## config.mk

```make
export PLATFORM = asap7
export DESIGN_NAME = cci_mpf_shim_rd_throttle_flat
export DESIGN_NICKNAME = d
export VERILOG_FILES = /design/src/rtl/cci_mpf_if_pkg.sv /design/src/rtl/cci_mpf_if.sv /design/src/rtl/cci_mpf_prim_fifo_lutram.sv /design/src/rtl/cci_mpf_shim_rd_throttle.sv /design/src/flat_wrapper.sv
export SDC_FILE = /design/constraint.sdc
export NUM_CORES = 1
export LEC_CHECK = 0
export BUFFER_PORTS_ARGS = -buffer_cell BUFx2_ASAP7_75t_R
export CAP_MARGIN = 20
export CORE_AREA = 1 1 21.3 21.5
export CORNER = BC
export CTS_BUF_LIST = BUFx2_ASAP7_75t_R BUFx4_ASAP7_75t_R BUFx8_ASAP7_75t_R
export DETAILED_ROUTE_END_ITERATION = 10
export DIE_AREA = 0 0 22.3 22.5
export PLACE_DENSITY = 0.9
export SYNTH_ARGS = -nofsm -noshare
export SYNTH_HDL_FRONTEND = slang
export SYNTH_HIERARCHICAL = 1
export SYNTH_MINIMUM_KEEP_SIZE = 0
export SYNTH_SLANG_ARGS = --single-unit
export TNS_END_PERCENT = 10
```

## constraint.sdc

```tcl
# times in ps, capacitances in fF
create_clock -name clk -period 530 [get_ports clk]
set_input_delay 79.5 -clock clk [delete_from_list [all_inputs] [get_ports clk]]
set_output_delay 79.5 -clock clk [all_outputs]
set_load 5 [all_outputs]
```

## src/rtl/cci_mpf_if_pkg.sv

```systemverilog
// Shared CCI-MPF types: request/response channel structs, the in-flight read
// count type and the read-throttle error codes.
package cci_mpf_if_pkg;

  localparam int CCI_MPF_ADDR_W  = 42;
  localparam int CCI_MPF_MDATA_W = 16;
  localparam int CCI_MPF_DATA_W  = 64;

  localparam int CCI_MPF_DFLT_MAX_ACTIVE_READS = 128;
  localparam int CCI_MPF_RD_ACTIVE_CNT_W = $clog2(CCI_MPF_DFLT_MAX_ACTIVE_READS + 1);

  typedef struct packed {
    logic [CCI_MPF_ADDR_W-1:0]  addr;
    logic [CCI_MPF_MDATA_W-1:0] mdata;
  } t_cci_mpf_ReqMemHdr;

  typedef struct packed {
    logic                       rdValid;
    logic [CCI_MPF_MDATA_W-1:0] mdata;
    logic [CCI_MPF_DATA_W-1:0]  data;
  } t_cci_mpf_c0Rx;

  typedef struct packed {
    logic                      wrValid;
    t_cci_mpf_ReqMemHdr        hdr;
    logic [CCI_MPF_DATA_W-1:0] data;
  } t_cci_mpf_c1Tx;

  typedef struct packed {
    logic                       wrValid;
    logic [CCI_MPF_MDATA_W-1:0] mdata;
  } t_cci_mpf_c1Rx;

  // Count of reads in flight toward the QLP, sized for the default limit.
  typedef logic [CCI_MPF_RD_ACTIVE_CNT_W-1:0] t_cci_mpf_rd_active_cnt;

  typedef enum logic [1:0] {
    CCI_MPF_RD_ERR_NONE      = 2'd0,
    CCI_MPF_RD_ERR_OVERFLOW  = 2'd1,
    CCI_MPF_RD_ERR_UNDERFLOW = 2'd2
  } t_cci_mpf_rd_err;

  // Bits needed to hold the values 0..maxVal inclusive.
  function automatic int cci_mpf_cnt_bits(input int maxVal);
    return $clog2(maxVal + 1);
  endfunction

endpackage

```

## src/rtl/cci_mpf_if.sv

```systemverilog
// CCI-MPF channel bundle between the AFU, shims and the QLP.
interface cci_mpf_if;
  import cci_mpf_if_pkg::*;

  // Channel handshake: a request is transferred in every cycle its *Valid bit
  // is 1; there is no ready. Back-pressure is advisory via *AlmFull, and the
  // sender may still issue a bounded number of requests after seeing it.
  logic               reset_n;
  logic               C0TxRdValid;
  t_cci_mpf_ReqMemHdr C0TxHdr;
  logic               c0TxAlmFull;
  t_cci_mpf_c1Tx      c1Tx;
  logic               c1TxAlmFull;
  t_cci_mpf_c0Rx      c0Rx;
  t_cci_mpf_c1Rx      c1Rx;

  // A shim drives requests toward the QLP and receives flow control/responses.
  modport to_qlp (
    output C0TxRdValid, C0TxHdr, c1Tx,
    input  c0TxAlmFull, c1TxAlmFull, c0Rx, c1Rx
  );

  // A shim serves the AFU: it drives reset, flow control and responses.
  modport to_afu (
    output reset_n, c0TxAlmFull, c1TxAlmFull, c0Rx, c1Rx,
    input  C0TxRdValid, C0TxHdr, c1Tx
  );

endinterface

```

## src/rtl/cci_mpf_prim_fifo_lutram.sv

```systemverilog
// Small FIFO with a combinational head read (LUT-RAM style storage).
// The caller must not enqueue when full unless it dequeues in the same cycle.
module cci_mpf_prim_fifo_lutram #(
  parameter int WIDTH = 32,
  parameter int DEPTH = 4
) (
  input  logic                         clk,
  input  logic                         reset_n,
  input  logic [WIDTH-1:0]             enqData,
  input  logic                         enqEn,
  output logic                         notFull,
  output logic [WIDTH-1:0]             first,
  input  logic                         deqEn,
  output logic                         notEmpty,
  output logic [$clog2(DEPTH+1)-1:0]   count
);

  localparam int PTR_W = (DEPTH > 1) ? $clog2(DEPTH) : 1;
  localparam int CNT_W = $clog2(DEPTH + 1);

  logic [WIDTH-1:0] mem [DEPTH];
  logic [PTR_W-1:0] wrPtr;
  logic [PTR_W-1:0] rdPtr;

  // Pointers wrap explicitly so non-power-of-two depths work.
  function automatic logic [PTR_W-1:0] nextPtr(input logic [PTR_W-1:0] p);
    return (int'(p) == DEPTH - 1) ? '0 : p + PTR_W'(1);
  endfunction

  always_ff @(posedge clk) begin
    if (enqEn) begin
      mem[wrPtr] <= enqData;
    end
  end

  always_ff @(posedge clk or negedge reset_n) begin
    if (!reset_n) begin
      wrPtr <= '0;
      rdPtr <= '0;
      count <= '0;
    end else begin
      if (enqEn) begin
        wrPtr <= nextPtr(wrPtr);
      end
      if (deqEn) begin
        rdPtr <= nextPtr(rdPtr);
      end
      if (enqEn && !deqEn) begin
        count <= count + CNT_W'(1);
      end else if (deqEn && !enqEn) begin
        count <= count - CNT_W'(1);
      end
    end
  end

  assign first    = mem[rdPtr];
  assign notEmpty = (count != '0);
  assign notFull  = (int'(count) != DEPTH);

endmodule

```

## src/rtl/cci_mpf_shim_rd_throttle.sv

```systemverilog
// Read throttle shim: buffers AFU C0 read requests and limits the number of
// reads in flight toward the QLP. Everything except C0 Tx passes straight through.
module cci_mpf_shim_rd_throttle
  import cci_mpf_if_pkg::*;
#(
  parameter int MAX_ACTIVE_READS = 128,
  parameter int BUF_DEPTH        = 4,
  parameter int ALM_FULL_SLACK   = 2
) (
  input  logic                                  clk,
  input  logic                                  reset_n,
  cci_mpf_if.to_qlp                             qlp,
  cci_mpf_if.to_afu                             afu,
  output logic [$clog2(MAX_ACTIVE_READS+1)-1:0] rd_active,
  output logic                                  err_overflow,
  output logic                                  err_underflow
);

  localparam int ACTIVE_W = cci_mpf_cnt_bits(MAX_ACTIVE_READS);
  localparam int HDR_W    = $bits(t_cci_mpf_ReqMemHdr);
  localparam int CNT_W    = cci_mpf_cnt_bits(BUF_DEPTH);

  // Almost-full asserts early enough that ALM_FULL_SLACK more requests still fit.
  localparam int FIFO_ALM_THRESH   = BUF_DEPTH - ALM_FULL_SLACK;
  localparam int ACTIVE_ALM_THRESH = MAX_ACTIVE_READS - ALM_FULL_SLACK;

  logic [CNT_W-1:0]    fifoCount;
  logic                fifoNotEmpty;
  logic                fifoNotFull;
  logic [HDR_W-1:0]    fifoFirst;
  logic                doIssue;
  logic                doEnq;
  logic                rspValid;
  logic                almFullNext;

  logic [ACTIVE_W-1:0] rdActiveReg;
  logic                qlpRdValidReg;
  t_cci_mpf_ReqMemHdr  qlpHdrReg;
  logic                almFullReg;
  logic                errOverflowReg;
  logic                errUnderflowReg;

  // Pass-through paths.
  assign afu.reset_n     = reset_n;
  assign qlp.c1Tx        = afu.c1Tx;
  assign afu.c1TxAlmFull = qlp.c1TxAlmFull;
  assign afu.c0Rx        = qlp.c0Rx;
  assign afu.c1Rx        = qlp.c1Rx;

  assign rspValid = qlp.c0Rx.rdValid;

  assign doIssue = fifoNotEmpty && !qlp.c0TxAlmFull &&
                   (int'(rdActiveReg) < MAX_ACTIVE_READS);

  // A full buffer can still accept a request if the head leaves this cycle.
  assign doEnq = afu.C0TxRdValid && (fifoNotFull || doIssue);

  assign almFullNext = (int'(fifoCount) >= FIFO_ALM_THRESH) ||
                       qlp.c0TxAlmFull ||
                       (int'(rdActiveReg) >= ACTIVE_ALM_THRESH);

  cci_mpf_prim_fifo_lutram #(
    .WIDTH (HDR_W),
    .DEPTH (BUF_DEPTH)
  ) reqFifo (
    .clk      (clk),
    .reset_n  (reset_n),
    .enqData  (afu.C0TxHdr),
    .enqEn    (doEnq),
    .notFull  (fifoNotFull),
    .first    (fifoFirst),
    .deqEn    (doIssue),
    .notEmpty (fifoNotEmpty),
    .count    (fifoCount)
  );

  always_ff @(posedge clk or negedge reset_n) begin
    if (!reset_n) begin
      qlpRdValidReg <= 1'b0;
      qlpHdrReg     <= '0;
    end else begin
      qlpRdValidReg <= doIssue;
      if (doIssue) begin
        qlpHdrReg <= t_cci_mpf_ReqMemHdr'(fifoFirst);
      end
    end
  end

  // Issue and response in the same cycle cancel; a stray response never wraps.
  always_ff @(posedge clk or negedge reset_n) begin
    if (!reset_n) begin
      rdActiveReg <= '0;
    end else if (doIssue && !rspValid) begin
      rdActiveReg <= rdActiveReg + ACTIVE_W'(1);
    end else if (rspValid && !doIssue && (rdActiveReg != '0)) begin
      rdActiveReg <= rdActiveReg - ACTIVE_W'(1);
    end
  end

  always_ff @(posedge clk or negedge reset_n) begin
    if (!reset_n) begin
      almFullReg      <= 1'b1;
      errOverflowReg  <= 1'b0;
      errUnderflowReg <= 1'b0;
    end else begin
      almFullReg      <= almFullNext;
      errOverflowReg  <= afu.C0TxRdValid && !fifoNotFull && !doIssue;
      errUnderflowReg <= rspValid && (rdActiveReg == '0);
    end
  end

  assign qlp.C0TxRdValid = qlpRdValidReg;
  assign qlp.C0TxHdr     = qlpHdrReg;
  assign afu.c0TxAlmFull = almFullReg;
  assign rd_active       = rdActiveReg;
  assign err_overflow    = errOverflowReg;
  assign err_underflow   = errUnderflowReg;

endmodule

```

## src/flat_wrapper.sv

```systemverilog
// flat-port wrapper written by rule: the top's interface ports become plain ports
module cci_mpf_shim_rd_throttle_flat import cci_mpf_if_pkg::*;
#(
  parameter int MAX_ACTIVE_READS = 128,
  parameter int BUF_DEPTH        = 4,
  parameter int ALM_FULL_SLACK   = 2
)
  (clk, reset_n, rd_active, err_overflow, err_underflow, qlp_C0TxRdValid, qlp_C0TxHdr, qlp_c1Tx, qlp_c0TxAlmFull, qlp_c1TxAlmFull, qlp_c0Rx, qlp_c1Rx, afu_reset_n, afu_c0TxAlmFull, afu_c1TxAlmFull, afu_c0Rx, afu_c1Rx, afu_C0TxRdValid, afu_C0TxHdr, afu_c1Tx);
  cci_mpf_if qlp_i ();
  cci_mpf_if afu_i ();
  input  logic clk;
  input  logic reset_n;
  output logic [$clog2(MAX_ACTIVE_READS+1)-1:0] rd_active;
  output logic err_overflow;
  output logic err_underflow;
  output wire logic [$bits(qlp_i.C0TxRdValid)-1:0] qlp_C0TxRdValid;
  output wire logic [$bits(qlp_i.C0TxHdr)-1:0] qlp_C0TxHdr;
  output wire logic [$bits(qlp_i.c1Tx)-1:0] qlp_c1Tx;
  input wire logic [$bits(qlp_i.c0TxAlmFull)-1:0] qlp_c0TxAlmFull;
  input wire logic [$bits(qlp_i.c1TxAlmFull)-1:0] qlp_c1TxAlmFull;
  input wire logic [$bits(qlp_i.c0Rx)-1:0] qlp_c0Rx;
  input wire logic [$bits(qlp_i.c1Rx)-1:0] qlp_c1Rx;
  output wire logic [$bits(afu_i.reset_n)-1:0] afu_reset_n;
  output wire logic [$bits(afu_i.c0TxAlmFull)-1:0] afu_c0TxAlmFull;
  output wire logic [$bits(afu_i.c1TxAlmFull)-1:0] afu_c1TxAlmFull;
  output wire logic [$bits(afu_i.c0Rx)-1:0] afu_c0Rx;
  output wire logic [$bits(afu_i.c1Rx)-1:0] afu_c1Rx;
  input wire logic [$bits(afu_i.C0TxRdValid)-1:0] afu_C0TxRdValid;
  input wire logic [$bits(afu_i.C0TxHdr)-1:0] afu_C0TxHdr;
  input wire logic [$bits(afu_i.c1Tx)-1:0] afu_c1Tx;
  assign qlp_C0TxRdValid = qlp_i.C0TxRdValid;
  assign qlp_C0TxHdr = qlp_i.C0TxHdr;
  assign qlp_c1Tx = qlp_i.c1Tx;
  assign qlp_i.c0TxAlmFull = qlp_c0TxAlmFull;
  assign qlp_i.c1TxAlmFull = qlp_c1TxAlmFull;
  assign qlp_i.c0Rx = qlp_c0Rx;
  assign qlp_i.c1Rx = qlp_c1Rx;
  assign afu_reset_n = afu_i.reset_n;
  assign afu_c0TxAlmFull = afu_i.c0TxAlmFull;
  assign afu_c1TxAlmFull = afu_i.c1TxAlmFull;
  assign afu_c0Rx = afu_i.c0Rx;
  assign afu_c1Rx = afu_i.c1Rx;
  assign afu_i.C0TxRdValid = afu_C0TxRdValid;
  assign afu_i.C0TxHdr = afu_C0TxHdr;
  assign afu_i.c1Tx = afu_c1Tx;
  cci_mpf_shim_rd_throttle #(.MAX_ACTIVE_READS(MAX_ACTIVE_READS), .BUF_DEPTH(BUF_DEPTH), .ALM_FULL_SLACK(ALM_FULL_SLACK)) u_core (.clk(clk), .reset_n(reset_n), .qlp(qlp_i), .afu(afu_i), .rd_active(rd_active), .err_overflow(err_overflow), .err_underflow(err_underflow));
endmodule
```

## asap7_excerpts/config.mk

```make
# Excerpt of asap7/config.mk
# The design's config.mk overrides what is set with ?=.
export DONT_USE_CELLS          = *x1p*_ASAP7* *xp*_ASAP7*
export DONT_USE_CELLS          += SDF* ICG*
export IO_PLACER_H             ?= M4
export IO_PLACER_V             ?= M5
export PLACE_DENSITY ?= 0.60
export MIN_ROUTING_LAYER       ?= M2
export MIN_CLK_ROUTING_LAYER   ?= M4
export MAX_ROUTING_LAYER       ?= M7
```

## asap7_excerpts/tech.lef

```lef
# Excerpt of asap7/lef/asap7_tech_1x_201209.lef
LAYER M1
  TYPE ROUTING ;
  DIRECTION VERTICAL ;
  PITCH 0.036 ;
  WIDTH 0.018 ;
END M1
LAYER M2
  TYPE ROUTING ;
  DIRECTION HORIZONTAL ;
  WIDTH 0.018 ;
  PITCH 0.045 0.036 ;
END M2
LAYER M3
  TYPE ROUTING ;
  DIRECTION VERTICAL ;
  PITCH 0.036 ;
  WIDTH 0.018 ;
END M3
LAYER M4
  TYPE ROUTING ;
  DIRECTION HORIZONTAL ;
  PITCH 0.048 ;
  WIDTH 0.024 ;
END M4
LAYER M5
  TYPE ROUTING ;
  DIRECTION VERTICAL ;
  PITCH 0.048 ;
  WIDTH 0.024 ;
END M5
LAYER M6
  TYPE ROUTING ;
  DIRECTION HORIZONTAL ;
  PITCH 0.064 ;
  WIDTH 0.032 ;
END M6
LAYER M7
  TYPE ROUTING ;
  DIRECTION VERTICAL ;
  PITCH 0.064 ;
  WIDTH 0.032 ;
  TYPE ROUTING ;
  DIRECTION VERTICAL ;
END M7
# Excerpt of asap7/lef/asap7sc7p5t_28_R_1x_220121a.lef
SITE asap7sc7p5t
  CLASS CORE ;
  SIZE 0.054 BY 0.270 ;
END asap7sc7p5t
```

## asap7_excerpts/setRC.tcl

```tcl
# Excerpt of asap7/setRC.tcl
# kohm/um and fF/um, for estimates until the routed wires are extracted.
set_layer_rc -layer M2 -resistance 4.62311E-02 -capacitance 1.84542E-01
set_layer_rc -layer M3 -resistance 3.63251E-02 -capacitance 1.53955E-01
set_layer_rc -layer M4 -resistance 2.03083E-02 -capacitance 1.89434E-01
set_layer_rc -layer M5 -resistance 1.93005E-02 -capacitance 1.71593E-01
set_layer_rc -layer M6 -resistance 1.18619E-02 -capacitance 1.76146E-01
set_layer_rc -layer M7 -resistance 1.25311E-02 -capacitance 1.47030E-01
set_wire_rc -signal -resistance 3.23151E-02 -capacitance 1.73323E-01
set_wire_rc -clock -resistance 5.13971E-02 -capacitance 1.44549E-01
```

## asap7_excerpts/cells.lib

```liberty
/* Excerpt of the cell library that the flow read, with its values unchanged. Cells: for some kinds
   of gate, the type with the most total area after synthesis of the first run. Some cells of the
   worst setup path after layout of the first run are included. Some of that path's arcs have their
   delay table, with only the index points near the path's slews and loads. Where several tables fit
   an arc's edges, the slowest sets its delay; tables that set no delay on this path are left out.
   All files have the units and conditions of the first. Everything else is left out. */
/* asap7/lib/NLDM/asap7sc7p5t_AO_RVT_FF_nldm_211120.lib.gz */
library (asap7sc7p5t_AO_RVT_FF_nldm_211120) {
  delay_model : table_lookup;
  capacitive_load_unit (1,ff);
  leakage_power_unit : "1pW";
  time_unit : "1ps";
  voltage_unit : "1V";
  nom_temperature : 0;
  nom_voltage : 0.77;
  operating_conditions (PVT_0P77V_0C) {
    process : 1;
    temperature : 0;
    voltage : 0.77;
  }
  cell (AO21x1_ASAP7_75t_R) {
    area : 0.08748;
    leakage_power () {
      value : 82.0151;
    }
    pin (Y) {
      direction : output;
      function : "(A1 * A2) + (B)";
      max_capacitance : 46.08;
    }
    pin (A1) {
      direction : input;
      capacitance : 0.620008;
      rise_capacitance : 0.620008;
      fall_capacitance : 0.611597;
    }
    pin (A2) {
      direction : input;
      capacitance : 0.634173;
      rise_capacitance : 0.634173;
      fall_capacitance : 0.634001;
    }
    pin (B) {
      direction : input;
      capacitance : 0.634463;
      rise_capacitance : 0.626818;
      fall_capacitance : 0.634463;
    }
  }
}
/* asap7/lib/NLDM/asap7sc7p5t_INVBUF_RVT_FF_nldm_220122.lib.gz */
library (asap7sc7p5t_INVBUF_RVT_FF_nldm_211120) {
  lu_table_template (delay_template_7x7_x1) {
    variable_1 : input_net_transition;
    variable_2 : total_output_net_capacitance;
  }
  cell (BUFx2_ASAP7_75t_R) {
    area : 0.0729;
    leakage_power () {
      value : 86.9786;
    }
    pin (Y) {
      direction : output;
      function : "A";
      max_capacitance : 92.16;
    }
    pin (A) {
      direction : input;
      capacitance : 0.577042;
      rise_capacitance : 0.577042;
      fall_capacitance : 0.576706;
    }
  }
  cell (BUFx6f_ASAP7_75t_R) {
    area : 0.1458;
    pin (Y) {
      direction : output;
      function : "A";
      max_capacitance : 184.32;
      timing () {
        related_pin : "A";
        timing_sense : positive_unate;
        timing_type : combinational;
        cell_fall (delay_template_7x7_x1) {
          index_1 ("40, 80");
          index_2 ("92.16, 184.32");
          values ( \
            "57.9089, 94.2168", \
            "64.7215, 101.006" \
          );
        }
      }
    }
    pin (A) {
      direction : input;
      capacitance : 1.33316;
      rise_capacitance : 1.33316;
      fall_capacitance : 1.32962;
    }
  }
}
/* asap7/lib/NLDM/asap7sc7p5t_OA_RVT_FF_nldm_211120.lib.gz */
library (asap7sc7p5t_OA_RVT_FF_nldm_211120) {
  lu_table_template (delay_template_7x7_x1) {
    variable_1 : input_net_transition;
    variable_2 : total_output_net_capacitance;
  }
  cell (OA211x2_ASAP7_75t_R) {
    area : 0.11664;
    pin (Y) {
      direction : output;
      function : "(A1 * B * C) + (A2 * B * C)";
      max_capacitance : 92.16;
      timing () {
        related_pin : "B";
        timing_sense : positive_unate;
        timing_type : combinational;
        when : "(A1 * !A2 * C)";
        cell_rise (delay_template_7x7_x1) {
          index_1 ("40, 80, 160");
          index_2 ("1.44, 2.88, 5.76");
          values ( \
            "26.4805, 29.3783, 34.2161", \
            "31.1731, 34.1676, 39.0616", \
            "36.3598, 39.571, 44.6272" \
          );
        }
      }
    }
    pin (A1) {
      direction : input;
      capacitance : 0.541166;
      rise_capacitance : 0.536639;
      fall_capacitance : 0.541166;
    }
    pin (A2) {
      direction : input;
      capacitance : 0.570419;
      rise_capacitance : 0.570067;
      fall_capacitance : 0.570419;
    }
    pin (B) {
      direction : input;
      capacitance : 0.437017;
      rise_capacitance : 0.437017;
      fall_capacitance : 0.430291;
    }
    pin (C) {
      direction : input;
      capacitance : 0.447261;
      rise_capacitance : 0.447261;
      fall_capacitance : 0.439142;
    }
  }
}
/* asap7/lib/NLDM/asap7sc7p5t_SIMPLE_RVT_FF_nldm_211120.lib.gz */
library (asap7sc7p5t_SIMPLE_RVT_FF_nldm_250407) {
  lu_table_template (delay_template_7x7) {
    variable_1 : input_net_transition;
    variable_2 : total_output_net_capacitance;
  }
  cell (NAND2x1_ASAP7_75t_R) {
    area : 0.08748;
    pin (Y) {
      direction : output;
      function : "(!A) + (!B)";
      max_capacitance : 46.08;
      timing () {
        related_pin : "A";
        timing_sense : negative_unate;
        timing_type : combinational;
        cell_rise (delay_template_7x7) {
          index_1 ("160, 320");
          index_2 ("0.72, 1.44");
          values ( \
            "31.9254, 37.2873", \
            "47.13, 54.009" \
          );
        }
      }
    }
    pin (A) {
      direction : input;
      capacitance : 1.07898;
      rise_capacitance : 1.07898;
      fall_capacitance : 1.04531;
    }
    pin (B) {
      direction : input;
      capacitance : 1.08055;
      rise_capacitance : 1.07894;
      fall_capacitance : 1.08055;
    }
  }
  cell (NOR2x1_ASAP7_75t_R) {
    area : 0.08748;
    cell_leakage_power : 45.8729;
    leakage_power () {
      value : 45.8729;
    }
    pin (Y) {
      direction : output;
      function : "(!A * !B)";
      max_capacitance : 46.08;
    }
    pin (A) {
      direction : input;
      capacitance : 1.08944;
      rise_capacitance : 1.05275;
      fall_capacitance : 1.08944;
    }
    pin (B) {
      direction : input;
      capacitance : 1.10419;
      rise_capacitance : 1.10419;
      fall_capacitance : 1.10223;
    }
  }
}
/* asap7/lib/NLDM/asap7sc7p5t_SEQ_RVT_FF_nldm_220123.lib */
library (asap7sc7p5t_SEQ_RVT_FF_nldm_220123) {
  lu_table_template (delay_template_7x7) {
    variable_1 : input_net_transition;
    variable_2 : total_output_net_capacitance;
  }
  cell (DFFASRHQNx1_ASAP7_75t_R) {
    area : 0.37908;
    pin (QN) {
      direction : output;
      function : "IQN";
      max_capacitance : 46.08;
      timing () {
        related_pin : "CLK";
        timing_sense : non_unate;
        timing_type : rising_edge;
        cell_fall (delay_template_7x7) {
          index_1 ("5, 10, 20");
          index_2 ("5.76, 11.52, 23.04, 46.08");
          values ( \
            "56.3899, 71.9257, 99.6584, 153.253", \
            "57.9249, 73.4601, 101.169, 154.744", \
            "60.73, 76.2625, 103.966, 157.508" \
          );
        }
      }
    }
    pin (CLK) {
      direction : input;
      capacitance : 0.503152;
      rise_capacitance : 0.503152;
      fall_capacitance : 0.502958;
    }
    pin (D) {
      direction : input;
      capacitance : 0.623429;
      rise_capacitance : 0.623429;
      fall_capacitance : 0.620511;
    }
    pin (RESETN) {
      direction : input;
      capacitance : 0.802909;
      rise_capacitance : 0.802909;
      fall_capacitance : 0.800303;
    }
    pin (SETN) {
      direction : input;
      capacitance : 1.16446;
      rise_capacitance : 1.16211;
      fall_capacitance : 1.16446;
    }
    ff (IQN,IQNN) {
      clear : "!SETN";
      clocked_on : "CLK";
      next_state : "!D";
      preset : "!RESETN";
    }
  }
  cell (DFFHQNx1_ASAP7_75t_R) {
    area : 0.2916;
    leakage_power () {
      value : 150.698;
    }
    pin (QN) {
      direction : output;
      function : "IQN";
      max_capacitance : 46.08;
    }
    pin (CLK) {
      direction : input;
      capacitance : 0.52201;
      rise_capacitance : 0.517449;
      fall_capacitance : 0.52201;
    }
    pin (D) {
      direction : input;
      capacitance : 0.62135;
      rise_capacitance : 0.62135;
      fall_capacitance : 0.619256;
    }
    ff (IQN,IQNN) {
      clocked_on : "CLK";
      next_state : "!D";
    }
  }
}
```

After elaboration in Yosys (flattened, before gate mapping)
Memory sizes are Yosys's and may differ from the RTL's. A register that Yosys moved wholly into a read port is not among the register bits. Cells that the tools add are included.

$add $sub $neg: 6. Reductions and logical operators: 25. Order comparisons: 3. Eq/ne operators: 3. Mux-type cells: 8.

Operator list (count): two-way mux 8 bit (2); logical AND 1 bit (11); adder 8 x 1 -> 8 bit, second input constant (1); greater-or-equal comparator 8 x 7 -> 1 bit, second input constant (1); logical NOT 8 bit (1); < comparator 8 bit, second input constant (1); nonzero test 8 bit (1); subtractor 8 x 1 -> 8 bit, second input constant (1); logical NOT 1 bit (6); two-way mux 3 bit (2); adder 2 x 1 -> 2 bit, second input constant (2); equality test 2 x 1 -> 1 bit, second input constant (2); two-way mux 2 bit (2); nonzero test 2 bit (2); adder 3 x 1 -> 3 bit, second input constant (1); greater-or-equal comparator 3 x 2 -> 1 bit, second input constant (1); logical OR 1 bit (3); inequality test 3 bit, second input constant (1); nonzero test 3 bit (1); subtractor 3 x 1 -> 3 bit, second input constant (1); two-way mux 1 bit (2).

Logic and storage cells: 54. Output and inout port bits: 293. Bits of input ports: 284. Flip-flop bits (word level): 19. Memories: 1. RAM bits: 232.

Memory list: u_core.reqFifo.mem (words 4, width 58, read ports 1, clocked after Yosys merged registers in 1, wr ports 1, line cci_mpf_prim_fifo_lutram.sv:21) `logic [WIDTH-1:0] mem [DEPTH];`.

Depth between registers and ports, before layout
Gate-level depths: netlist of the first run.

Depth in word-level cells: 9. Mapped depth: 14. Depth with buffers taken out: 10.

By module
The synthesis of the first run kept the hierarchy.

Modules (own cells, without submodules): cci_mpf_prim_fifo_lutram (instances 1, sequential area each 70.305 um^2, area an instance 160.963 um^2, cells each 1233); cci_mpf_shim_rd_throttle (instances 1, sequential area each 26.536 um^2, area an instance 63.131 um^2, cells each 550).

Worst setup path before layout of the first run
OpenSTA, ideal clock, no wires.

Kind: reg-to-reg. From: reg u_core.reqFifo.count[0]. To: mem u_core/reqFifo/mem[0][0] (netlist name). Data arrival time: 273.9 ps. Required time: 515.0 ps. Library setup time: 15.0 ps. Period minus slack after synthesis: 288.9 ps. Path buffers: 6. Slack: 241.1 ps. Stages on the path, launching flop included: 15. Cells stage by stage: DFFASRHQNx1 AND3x1 INVx1 NAND2x1 OR2x2 BUFx2 INVx2 BUFx2 OA21x2 BUFx6f AND3x1 BUFx6f BUFx12f BUFx12f AO21x2.

Cells in the longest elaborated chain, start to end: 7. Elaborated cells on any way between the ends: 8.

RTL lines: start, declared (line cci_mpf_prim_fifo_lutram.sv:15) `output logic [$clog2(DEPTH+1)-1:0] count`; start signal, assigned (line cci_mpf_prim_fifo_lutram.sv:49) `count <= count + CNT_W'(1);`; start signal, assigned (line cci_mpf_prim_fifo_lutram.sv:51) `count <= count - CNT_W'(1);`; nonzero test 3 bit (line cci_mpf_prim_fifo_lutram.sv:57) `assign notEmpty = (count != '0);`; named net u_core.fifoNotEmpty (line cci_mpf_shim_rd_throttle.sv:28) `logic fifoNotEmpty;`; logical AND 1 bit (2 in a row) (line cci_mpf_shim_rd_throttle.sv:52) `assign doIssue = fifoNotEmpty && !qlp.c0TxAlmFull &&`; named net u_core.doIssue (line cci_mpf_shim_rd_throttle.sv:31) `logic doIssue;`; logical OR 1 bit (line cci_mpf_shim_rd_throttle.sv:56) `assign doEnq = afu.C0TxRdValid && (fifoNotFull || doIssue);`; logical AND 1 bit (line cci_mpf_shim_rd_throttle.sv:56); named net u_core.doEnq (line cci_mpf_shim_rd_throttle.sv:32) `logic doEnq;`; two-way mux 1 bit (line cci_mpf_prim_fifo_lutram.sv:31) `if (enqEn) begin`; two-way mux 1 bit (implied by the code) (line cci_mpf_prim_fifo_lutram.sv:32) `mem[wrPtr] <= enqData;`; end, declared (line cci_mpf_prim_fifo_lutram.sv:21).

The timed path passes the listed nets, and every way through them passes these cells.

Use of the excerpt's cells after synthesis of the first run
Instances and area: DFFHQNx1 (count 232, total area 67.651 um^2); DFFASRHQNx1 (count 77, total area 29.189 um^2); NOR2x1 (count 295, total area 25.807 um^2); AO21x1 (count 260, total area 22.745 um^2); BUFx2 (count 264, total area 19.246 um^2); OA211x2 (count 59, total area 6.882 um^2); NAND2x1 (count 60, total area 5.249 um^2); BUFx6f (count 31, total area 4.520 um^2); other types (26) (count 505, total area 42.807 um^2); all cells (count 1783, total area 224.095 um^2).

Worst setup path after layout of the first run, arc by arc
Loads are pin plus wire capacitance. Wire resistance can move a delay away from a plain table lookup.

Kind: reg-to-reg. Clock arrival at the launching flip-flop: 68.9 ps.

Arc by arc: DFFASRHQNx1 (arc CLK->QN, edge in and out rise->fall, wire delay to the input 0.0 ps, input transition 11.7 ps, load 12.96 fF, arc delay 76.6 ps); BUFx6f (arc A->Y, edge in and out fall->fall, wire delay to the input 1.1 ps, input transition 77.6 ps, load 109.17 fF, arc delay 35.7 ps); NAND2x1 (arc A->Y, edge in and out fall->rise, wire delay to the input 113.7 ps, input transition 358.0 ps, load 0.51 fF, arc delay 48.6 ps); OA211x2 (arc B->Y, edge in and out rise->rise, wire delay to the input 0.0 ps, input transition 46.8 ps, load 0.70 fF, arc delay 25.8 ps); AO21x1 (arc B->Y, edge in and out rise->rise, wire delay to the input 0.1 ps, input transition 15.7 ps, load 0.68 fF, arc delay 12.9 ps); AND2x2 (arc A->Y, edge in and out rise->rise, wire delay to the input 0.1 ps, input transition 9.9 ps, load 0.81 fF, arc delay 14.5 ps); AO21x1 (arc B->Y, edge in and out rise->rise, wire delay to the input 0.1 ps, input transition 10.3 ps, load 0.79 fF, arc delay 12.1 ps).

Data arrival time: 410.3 ps. Required time: 583.6 ps. Slack: 173.3 ps.

==> results.json, run 1 <==
{
  "first_iter_violations": 249,
  "dr.pass1.iters": 4,
  "tightest_slew_ps": 366.3,
  "grt_start_max_net_pins": 117,
  "wire_per_inst_um": 2.113,
  "htree_num_levels": 2,
  "grtUsageTotal_pct": 9.247,
  "cts_tree": "built",
  "async_flop_share_pct": 24.92,
  "min-delay-path-class": "primary input to async pin",
  "layout-area-overhead-vs-synth_pct": -1.438,
  "ant_nets": 0,
  "postCtsSetupBuffers": 0,
  "drc_errors": 0,
  "syn_area_um2": 224.1,
  "worstSetupPathType": "flip-flop to flip-flop",
  "start_util_pct": 54.65,
  "syn_avg_cell_area_um2": 0.1257,
  "min_period_over_period_pct": 67.30,
  "clockBufferDepth": 3,
  "clkTransAtPathRegs_ps": 12,
  "grt_pass1_vias": 12712,
  "timing.fmax_mhz": 2803,
  "grt_pass1_wl_mm": 6.219,
  "ioPinCount": 577,
  "vias_per_cell": 7.127,
  "hpwl_mm": 2.501,
  "fin_setup_tns_ps": 0,
  "yosysTopAreaCellShare_pct": 30.19,
  "multi_input_area_um2": 88.47,
  "num_antenna_cells": 0,
  "rrSetupSlack_ps": 173,
  "fin_crit_ps": 356.7,
  "fin_nets": 1992,
  "die_x_um": 22.30,
  "cts_buffers": 36,
  "crit_path_start": "u_core/reqFifo/rdPtr[0]",
  "critPathCaptureType": "flip-flop",
  "ys.flop_type": "DFFHQNx1",
  "drive_gt1_share_pct": 28.93,
  "netlist_top_cells_count": "NOR2x1 (295), BUFx2 (264), AO21x1 (260)",
  "peakVddDrop_mv": 9.302,
  "ctsHoldBuffers": 0,
  "syn_inst": 1783,
  "timing.hold.ws_ps": 17.02,
  "clkLatencyLatePin_ps": 70,
  "rr_endpoint": "u_core/qlp.C0TxHdr[32]",
  "root_buffer": "BUFx4",
  "die_h_um": 22.50,
  "dieArea_um2": 501.8,
  "synth_most_common_cell": "NOR2x1",
  "arrival_ps": 410,
  "cp_max_fo": 116,
  "gp_congestion": 0.5309,
  "powerDensity_nw_per_um2": 22020,
  "crit_end": "u_core/qlp.C0TxHdr[32]",
  "report.final.slew_viol_count": 48,
  "vias": 13413,
  "r2r.worst_path.cells": 6,
  "cts_sinks": 309,
  "hold_viol": 0,
  "fin_worst_skew_ps": 5.519,
  "place.port_buffers": 134,
  "rows": 75,
  "r2r-start": "u_core/reqFifo/rdPtr[0]",
  "failed_checks": "slew limit",
  "area.sequential_um2": 96.84,
  "gr-total-overflow": 0,
  "coreArea_um2": 410.1,
  "rsz0062_at_grt": "false",
  "crit_required_ps": 584,
  "cts.repair.resized": 0,
  "synth_warnings": 34,
  "fin_util_pct": 53.86,
  "netlist-cell-type-count": 34,
  "max-slew-margin-rel_pct": -14.46,
  "cp-start-kind": "flip-flop",
  "power_leakage_nw": 123.6,
  "drt-total-wl_mm": 3.976,
  "maxCapViolations": 0,
  "ys_seq_area_share_pct": 43.21,
  "yosys-top-cells-area": "DFFHQNx1 (30%), DFFASRHQNx1 (13%), NOR2x1 (12%), AO21x1 (10%), BUFx2 (8.6%)",
  "setup_violations": 0,
  "yosysTopAreaCell": "DFFHQNx1",
  "ys_ff_latch": 309,
  "status": "complete, but fails checks",
  "nFillCells": 1934
}
-- flip-flops by register name, indices dropped and copies added, names as in the netlist --
name,count
u_core/rd_active,8
u_core/reqFifo/wrPtr,2
u_core/afu.c0TxAlmFull,1
u_core/err_underflow,1
u_core/reqFifo/mem,232
u_core/qlp.C0TxHdr,58
u_core/err_overflow,1
u_core/reqFifo/count,3
u_core/reqFifo/rdPtr,2
u_core/qlp.C0TxRdValid,1
-- cell type report --
type                            count  area share [%]
Inverter                          201           4.000
Tap cell                          150           1.980
Clock inverter                      4          0.1056
Sequential cell                   309           43.84
Timing Repair Buffer              141           4.753
Tie cell                           77           1.525
Clock buffer                       59           3.736
Multi-Input combinational cell    941           40.06
-- layout by cell type, fill, tap and decap left out, types with 59 or more instances in the layout --
cell,n
NOR2x1,295
AO21x1,260
DFFHQNx1,232
INVx1,199
BUFx2,150
AO21x2,150
DFFASRHQNx1,77
TIEHIx1,77
AND2x2,63
NAND2x1,60
OA211x2,59
-- kinds of logic after synthesis --
| logic type | after synthesis | share of synthesized area, % |
|---|---|---|
| adders and majority gates | 1 | 0.09109 |
| other | 2 | 0.03904 |
| buffers and inverters | 531 | 17.48 |
| AOI/OAI and AO/OA | 480 | 20.67 |
| DFF | 309 | 43.21 |
| and+or+nand+nor | 447 | 17.56 |
| xor gates and xnor gates | 13 | 0.9499 |
-- routing by layer --
metal / wire [um] / global-route usage [%]
M2: 1406 / 19.54
M3: 1731 / 17.50
M4: 425 / 3.462
M5: 295 / 3.522
M6: 101 / 2.395
M7: 15 / 0.3149
-- worst min-delay path by stage --
stage,start,endpoint,cells after the start,slack (ps)
2_1_floorplan,u_core/rd_active[1],u_core/rd_active[1],1,45
3_3_place_gp,u_core/rd_active[1],u_core/rd_active[1],1,47
3_5_place_dp,u_core/qlp.C0TxHdr[40],u_core/qlp.C0TxHdr[40],2,48
4_1_cts,reset_n,u_core/qlp.C0TxRdValid,1,14
5_1_grt,reset_n,u_core/qlp.C0TxRdValid,1,13
6_report,reset_n,u_core/qlp.C0TxRdValid,1,17
-- worst max-delay path: stages, from the launching register on --
cell	delay, ps
DFFASRHQNx1	77
BUFx6f	36
NAND2x1	49
OA211x2	26
AO21x1	13
AND2x2	15
AO21x1	12
-- report_power, final --
group | total (mW) | switching (mW) | internal, mW
Combinational | 2.21 | 1.04 | 1.17
Clock | 0.685 | 0.305 | 0.380
Sequential | 1.97 | 0.330 | 1.64
Total | 4.86 | 1.67 | 3.19
-- stage by stage --
stage | cell area (um2) | power [mW] | setup slack [ps] | instances
finish | 220.9 | 4.864 | 173.3 | 1882
global route | 220.9 | 5.015 | 192.3 | 1882
CTS | 220.9 | 4.841 | 217.7 | 1882
detailed placement | 212.4 | 4.167 | 205.1 | 1819
global placement | 212.4 | 4.126 | 209.0 | 1819
floorplan | 227.4 | 4.125 | 241.1 | 1858
Note: power is estimated with default switching activity, not from simulation.
==> inputs of run 2 (changes only) <==
ABC_AREA = 1   (was default)
CORE_AREA = 1 1 21.8 22   (was 1 1 21.3 21.5)
DIE_AREA = 0 0 22.8 23   (was 0 0 22.3 22.5)
PLACE_DENSITY = 0.88   (was 0.9)
clock period = 340 ps   (was 530 ps; I/O delays follow)
==> run 2 against run 1 <==
The flow now finishes without violations. Clock skew is 0.28 ps lower. Clock power is 59% higher. First-iteration DRC count is 31% higher. Combinational power is 83% higher. Register-to-register slack worse by 160 ps. Die area is 4.5% higher. Sequential power is 53% higher. Final cell count is 6.2% higher. Cell area is 7.6% higher. Maximum frequency is 10% higher. Wire length is 13% higher.
==> results.json, run 2 <==
{
  "fin_crit_ps": 323.8,
  "max-slew-margin-rel_pct": 44.83,
  "slowest_delay_ps": 49,
  "vias_per_cell": 7.332,
  "min-delay-path-class": "primary input to flip-flop",
  "first_iter_violations": 325,
  "cp_cell_sequence": "NAND2x1 > INVx1 > NAND2x1 > INVx1 > NOR2x2 > OA21x2 > AND2x4 > BUFx6f > AO21x1 > OAI21x1",
  "ant_nets": 0,
  "placed_cell_area_um2": 224.3,
  "grt_pass1_wl_mm": 7.057,
  "cts_tree": "built",
  "arrival_ps": 383,
  "critPathCaptureType": "flip-flop",
  "dieArea_um2": 524.4,
  "rr_endpoint": "u_core/reqFifo/mem[0][19]",
  "grt_pass1_vias": 13865,
  "cp_max_fo": 116,
  "critical_path_buf_inv_count": 3,
  "die_x_um": 22.80,
  "drive_gt1_share_pct": 23.92,
  "gp_congestion": 0.5424,
  "start_util_pct": 53.22,
  "area.sequential_um2": 96.84,
  "multi_input_area_um2": 96.99,
  "vias": 14650,
  "async_flop_share_pct": 24.92,
  "worstSetupPathType": "flip-flop to flip-flop",
  "syn_inst": 1815,
  "power_mw": 8.153,
  "yosysTopAreaCell": "DFFHQNx1",
  "nFillCells": 2044,
  "fin_setup_tns_ps": 0,
  "netlist-cell-type-count": 37,
  "hold_viol": 0,
  "r2r.worst_path.cells": 10,
  "clkLatencyLatePin_ps": 72,
  "gr-total-overflow": 0,
  "grt_start_max_net_pins": 118,
  "min_period_over_period_pct": 95.25,
  "final_cell_mix": "AO21x1 (294), OAI21x1 (238), DFFHQNx1 (232)",
  "fin_worst_skew_ps": 5.244,
  "fin_nets": 2101,
  "tightest_slew_ps": 176.5,
  "ys.flop_type": "DFFHQNx1",
  "wire_per_inst_um": 2.254,
  "r2r-start": "u_core/reqFifo/count[1]",
  "clockBufferDepth": 3,
  "ys_ff_latch": 309,
  "drc_errors": 0,
  "cp-start-kind": "flip-flop",
  "maxCapViolations": 0,
  "syn_area_um2": 229.4,
  "clkTransAtPathRegs_ps": 12,
  "layout_commonest_cell": "AO21x1",
  "cts.repair.resized": 0,
  "status": "completed",
  "final_area_um2": 237.6,
  "largest_reg_flops": 232,
  "setup_violations": 0,
  "htree_num_levels": 2,
  "synth_warnings": 34,
  "ioPinCount": 577,
  "powerDensity_nw_per_um2": 34310,
  "yosys-top-cells-area": "DFFHQNx1 (29%), DFFASRHQNx1 (13%), OAI21x1 (12%), AO21x1 (11%), BUFx2 (9.6%)",
  "layout-area-overhead-vs-synth_pct": 3.572,
  "die_h_um": 23,
  "hold_start": "qlp_c0TxAlmFull",
  "hold_depth": 4,
  "netlist_top_cells_count": "BUFx2 (302), AO21x1 (294), OAI21x1 (238)",
  "timing.hold.ws_ps": 6.353,
  "peakVddDrop_mv": 9.069,
  "syn_avg_cell_area_um2": 0.1264,
  "grtUsageTotal_pct": 10.10,
  "timing.fmax_mhz": 3088,
  "hpwl_mm": 3.041,
  "synth_most_common_cell": "BUFx2",
  "place.port_buffers": 134,
  "cts_buffers": 36,
  "num_antenna_cells": 0,
  "path_delay_family": "compound AO/OA/AOI/OAI gates",
  "crit_required_ps": 399,
  "power_leakage_nw": 125.2,
  "cts_sinks": 309,
  "ys_seq_area_share_pct": 42.21,
  "min_to": "u_core/err_overflow",
  "rrSetupSlack_ps": 16,
  "rsz0062_at_grt": "false",
  "drt-total-wl_mm": 4.503,
  "regMostFlops": "u_core/reqFifo/mem",
  "root_buffer": "BUFx4",
  "postCtsSetupBuffers": 0,
  "cp_slowest_cell": "DFFASRHQNx1",
  "dr.pass1.iters": 4,
  "report.final.slew_viol_count": 0,
  "yosysTopAreaCellShare_pct": 29.49,
  "coreArea_um2": 431.1,
  "rows": 77
}
==> run 2: how the worst max path moves through the flow <==
stage / to / cells past startpoint / slack (ps) / startpoint
after floorplan: u_core/reqFifo/mem[3][17] / 16 / 2 / u_core/reqFifo/count[0]
after global placement: u_core/reqFifo/mem[3][54] / 11 / 39 / u_core/reqFifo/count[0]
after CTS: u_core/reqFifo/mem[3][21] / 11 / 35 / u_core/reqFifo/count[0]
final: u_core/reqFifo/mem[0][19] / 10 / 16 / u_core/reqFifo/count[1]
after detailed placement: u_core/reqFifo/mem[3][51] / 11 / 32 / u_core/reqFifo/count[0]
after global routing: u_core/qlp.C0TxHdr[24] / 9 / 14 / u_core/reqFifo/count[0]
==> run 2: metrics by stage <==
step / util [%] / worst slack (ps) / instances
2_1_floorplan: - / 1.748 / 1890
3_3_place_gp: 52.03 / 38.85 / 1870
3_5_place_dp: 52.03 / 31.69 / 1870
4_1_cts: 55.08 / 35.07 / 1996
5_1_grt: 55.12 / 14.05 / 1998
6_report: 55.12 / 16.15 / 1998
==> run 2: cell type report <==
type,count,share of cell area (%)
Multi-Input combinational cell,961,40.82
Sequential cell,309,40.76
Timing Repair Buffer,227,7.596
Inverter,204,3.823
Clock buffer,59,3.510
Tap cell,154,1.890
Tie cell,77,1.417
Clock inverter,7,0.1902
==> run 2: power breakdown <==
group	leakage (nW)	internal, mW	switching [mW]	total [mW]
logic	73.1	1.79	2.25	4.04
clock network	7.16	0.607	0.487	1.09
registers	44.9	2.58	0.442	3.02
==> run 2: metal layers <==
metal  vias to the layer above  share of wire [%]  GRT usage [%]  wire length, um
M5                         142                6.6          3.984              297
M7                           -               0.71         0.6517               32
M1                        5524                  -              -                -
M3                         839                 47          20.01             2103
M6                          22                1.9          2.070               87
M4                         407                 10          2.880              466
M2                        7716                 34          21.04             1516
==> run 2: worst min-delay path, delay by kind of cell <==
| family | cells | cell delay [ps] |
|---|---|---|
| and+or+nand+nor | 2 | 21 |
| buffers and inverters | 2 | 17 |
==> run 2: cells by family after synthesis <==
logic type | Yosys count | synth area share, %
fa+ha+maj | 1 | 0.08897
other cells | 2 | 0.03813
simple gates | 345 | 13.51
flops | 309 | 42.21
xor+xnor | 14 | 1.004
compound gates | 601 | 27.55
buf+inv | 543 | 15.60
==> run 2: timing repair <==
| item | in CTS | in global routing |
|---|---|---|
| hold buffers | 60 | 2 |
| hold endpoints to repair | 185 | 3 |
| setup endpoints to repair | 0 | 0 |
==> inputs of run 3 (changes only) <==
ABC_AREA = default   (was 1)
CORE_AREA = 1 1 21.5 21.7   (was 1 1 21.8 22)
DIE_AREA = 0 0 22.5 22.7   (was 0 0 22.8 23)
HOLD_SLACK_MARGIN = 10.0   (was default)
PLACE_DENSITY = 0.89   (was 0.88)
==> run 3 against run 2 <==
Die area decreased by 2.6%. Largest cell class is now registers. Power decreased by 6.2%. Final cell count increased by 2.1%. Combinational power decreased by 14%. Critical path depth unchanged. Wire length decreased by 8.3%. Non-clock buffer count increased by 68. Register-to-register slack improved by 27 ps. Core utilization increased by 0.57 points. Via count decreased by 4.2%. Critical path type unchanged. Sequential power increased by 2%. Count of clock-buffer cells in the layout decreased by 1.
==> results.json, run 3 (synthesis results as in run 1) <==
{
  "fin_cells": 2040,
  "dr.pass1.iters": 3,
  "setup_violations": 0,
  "slowest_delay_ps": 52,
  "fin_util_pct": 55.68,
  "cts_buffers": 36,
  "first_iter_violations": 262,
  "layout_commonest_cell": "NOR2x1",
  "timing.hold.ws_ps": 17.85,
  "dieArea_um2": 510.8,
  "power_mw": 7.645,
  "fin_nets": 2146,
  "timing.fmax_mhz": 3364,
  "drc_errors": 0,
  "clockBufferDepth": 3,
  "powerDensity_nw_per_um2": 32690,
  "ant_nets": 0,
  "arrival_ps": 360,
  "hpwl_mm": 2.734,
  "cts_sinks": 309,
  "fin_crit_ps": 297.3,
  "report.final.slew_viol_count": 0,
  "placed_cell_area_um2": 216.0,
  "die_h_um": 22.70,
  "rows": 76,
  "die_x_um": 22.50,
  "start_util_pct": 53.36,
  "regMostFlops": "u_core/reqFifo/mem",
  "gp_congestion": 0.5517,
  "post-place-cells": 1852,
  "min_period_over_period_pct": 87.43,
  "clkTransAtPathRegs_ps": 12,
  "root_buffer": "BUFx4",
  "worstSetupPathType": "flip-flop to flip-flop",
  "vias_per_cell": 6.878,
  "cts_tree": "built",
  "min-delay-path-class": "primary input to async pin",
  "final_area_um2": 233.8,
  "grt_pass1_wl_mm": 6.464,
  "layout-area-overhead-vs-synth_pct": 4.353,
  "cp_max_fo": 37,
  "fin_setup_tns_ps": 0,
  "cp_slowest_cell": "DFFASRHQNx1",
  "cp_cell_sequence": "AND3x1 > INVx1 > NAND2x1 > OR2x2 > INVx2 > OA21x2 > AND3x4 > BUFx6f > NOR2x1 > AO21x2",
  "gr-total-overflow": 0,
  "maxCapViolations": 0,
  "largest_reg_flops": 232,
  "num_antenna_cells": 0,
  "tightest_slew_ps": 152.2,
  "crit_required_ps": 403,
  "peakVddDrop_mv": 8.719,
  "final_cell_mix": "NOR2x1 (295), BUFx2 (272), AO21x1 (260)",
  "drt-total-wl_mm": 4.130,
  "cp-start-kind": "flip-flop",
  "grt_pass1_vias": 13363,
  "ioPinCount": 577,
  "critPathCaptureType": "flip-flop",
  "htree_num_levels": 2,
  "rsz0062_at_grt": "false",
  "postCtsSetupBuffers": 0,
  "grt_start_max_net_pins": 67,
  "coreArea_um2": 420.0,
  "fin_worst_skew_ps": 5.003,
  "clkLatencyLatePin_ps": 72,
  "grtUsageTotal_pct": 9.548,
  "max-slew-margin-rel_pct": 52.44,
  "power_leakage_nw": 132.6,
  "place.port_buffers": 134,
  "finalWorstSetupSlack_ps": 42.75,
  "hold_viol": 0,
  "wire_per_inst_um": 2.025,
  "drive_gt1_share_pct": 34.80,
  "vias": 14031,
  "status": "completed",
  "place_ws_ps": 56.61
}
## run 3: cell types whose count changed in the layout (fill, tap and decap cells not counted), moves of 5 or more
cell	change
AND2x2	-54
NAND2x1	-73
XOR2x2	-8
NOR2x1	+220
AND4x1	+5
BUFx3	+9
OAI21x1	-238
BUFx2	+63
XNOR2x2	+8
OAI22x1	-59
AO21x1	-34
OA211x2	+59
AO21x2	+148
## run 3: path summary, 6_finish.rpt
check / start / end / slack [ps] / depth (start not counted)
max: u_core/reqFifo/count[0] / u_core/reqFifo/mem[1][56] / 43 / 10
min: reset_n / u_core/qlp.C0TxHdr[54] / 18 / 3
max reg2reg: u_core/reqFifo/count[0] / u_core/reqFifo/mem[1][56] / 43 / 10
min reg2reg: u_core/qlp.C0TxHdr[24] / u_core/qlp.C0TxHdr[24] / 48 / 2
max in group asynchronous: reset_n / u_core/afu.c0TxAlmFull / 287 / 3
min in group clk: qlp_c0Rx[80] / u_core/err_underflow / 19 / 4
## run 3: routing by layer
| layer | global-route usage (%) | up-vias | wire length, um |
|---|---|---|---|
| M1 | - | 5502 | - |
| M2 | 20.03 | 7192 | 1437 |
| M3 | 19.13 | 794 | 1930 |
| M4 | 2.999 | 405 | 421 |
| M5 | 3.397 | 126 | 246 |
| M6 | 1.950 | 12 | 84 |
| M7 | 0.1888 | - | 10 |
## run 3: area by class of cell
type / instances / area (um2)
multi-input combinational: 941 / 88.47
clock buffer: 58 / 8.179
tap: 152 / 4.432
timing repair buffer: 295 / 22.99
clock inverter: 7 / 0.7290
sequential: 309 / 96.84
inverter: 201 / 8.835
fill: 2015 / 186.1
tie: 77 / 3.368
## run 3: power by group
group          switching [mW]  total [mW]  internal (mW)
logic                    1.66        3.48           1.82
clock network           0.491        1.09          0.596
registers               0.527        3.08           2.55
total                    2.68        7.65           4.97
## run 3: what timing repair did
item | CTS | global route
endpoints found under the hold margin | 257 | 1
gates resized for setup | 0 | 0
hold buffers | 122 | 1
## run 3: critical path: cells and delay by family (launching register included)
| family | cells | cell delay [ps] |
|---|---|---|
| AOI/OAI and AO/OA | 2 | 41 |
| buffers and inverters | 3 | 53 |
| and+or+nand+nor | 5 | 100 |
| DFF | 1 | 52 |
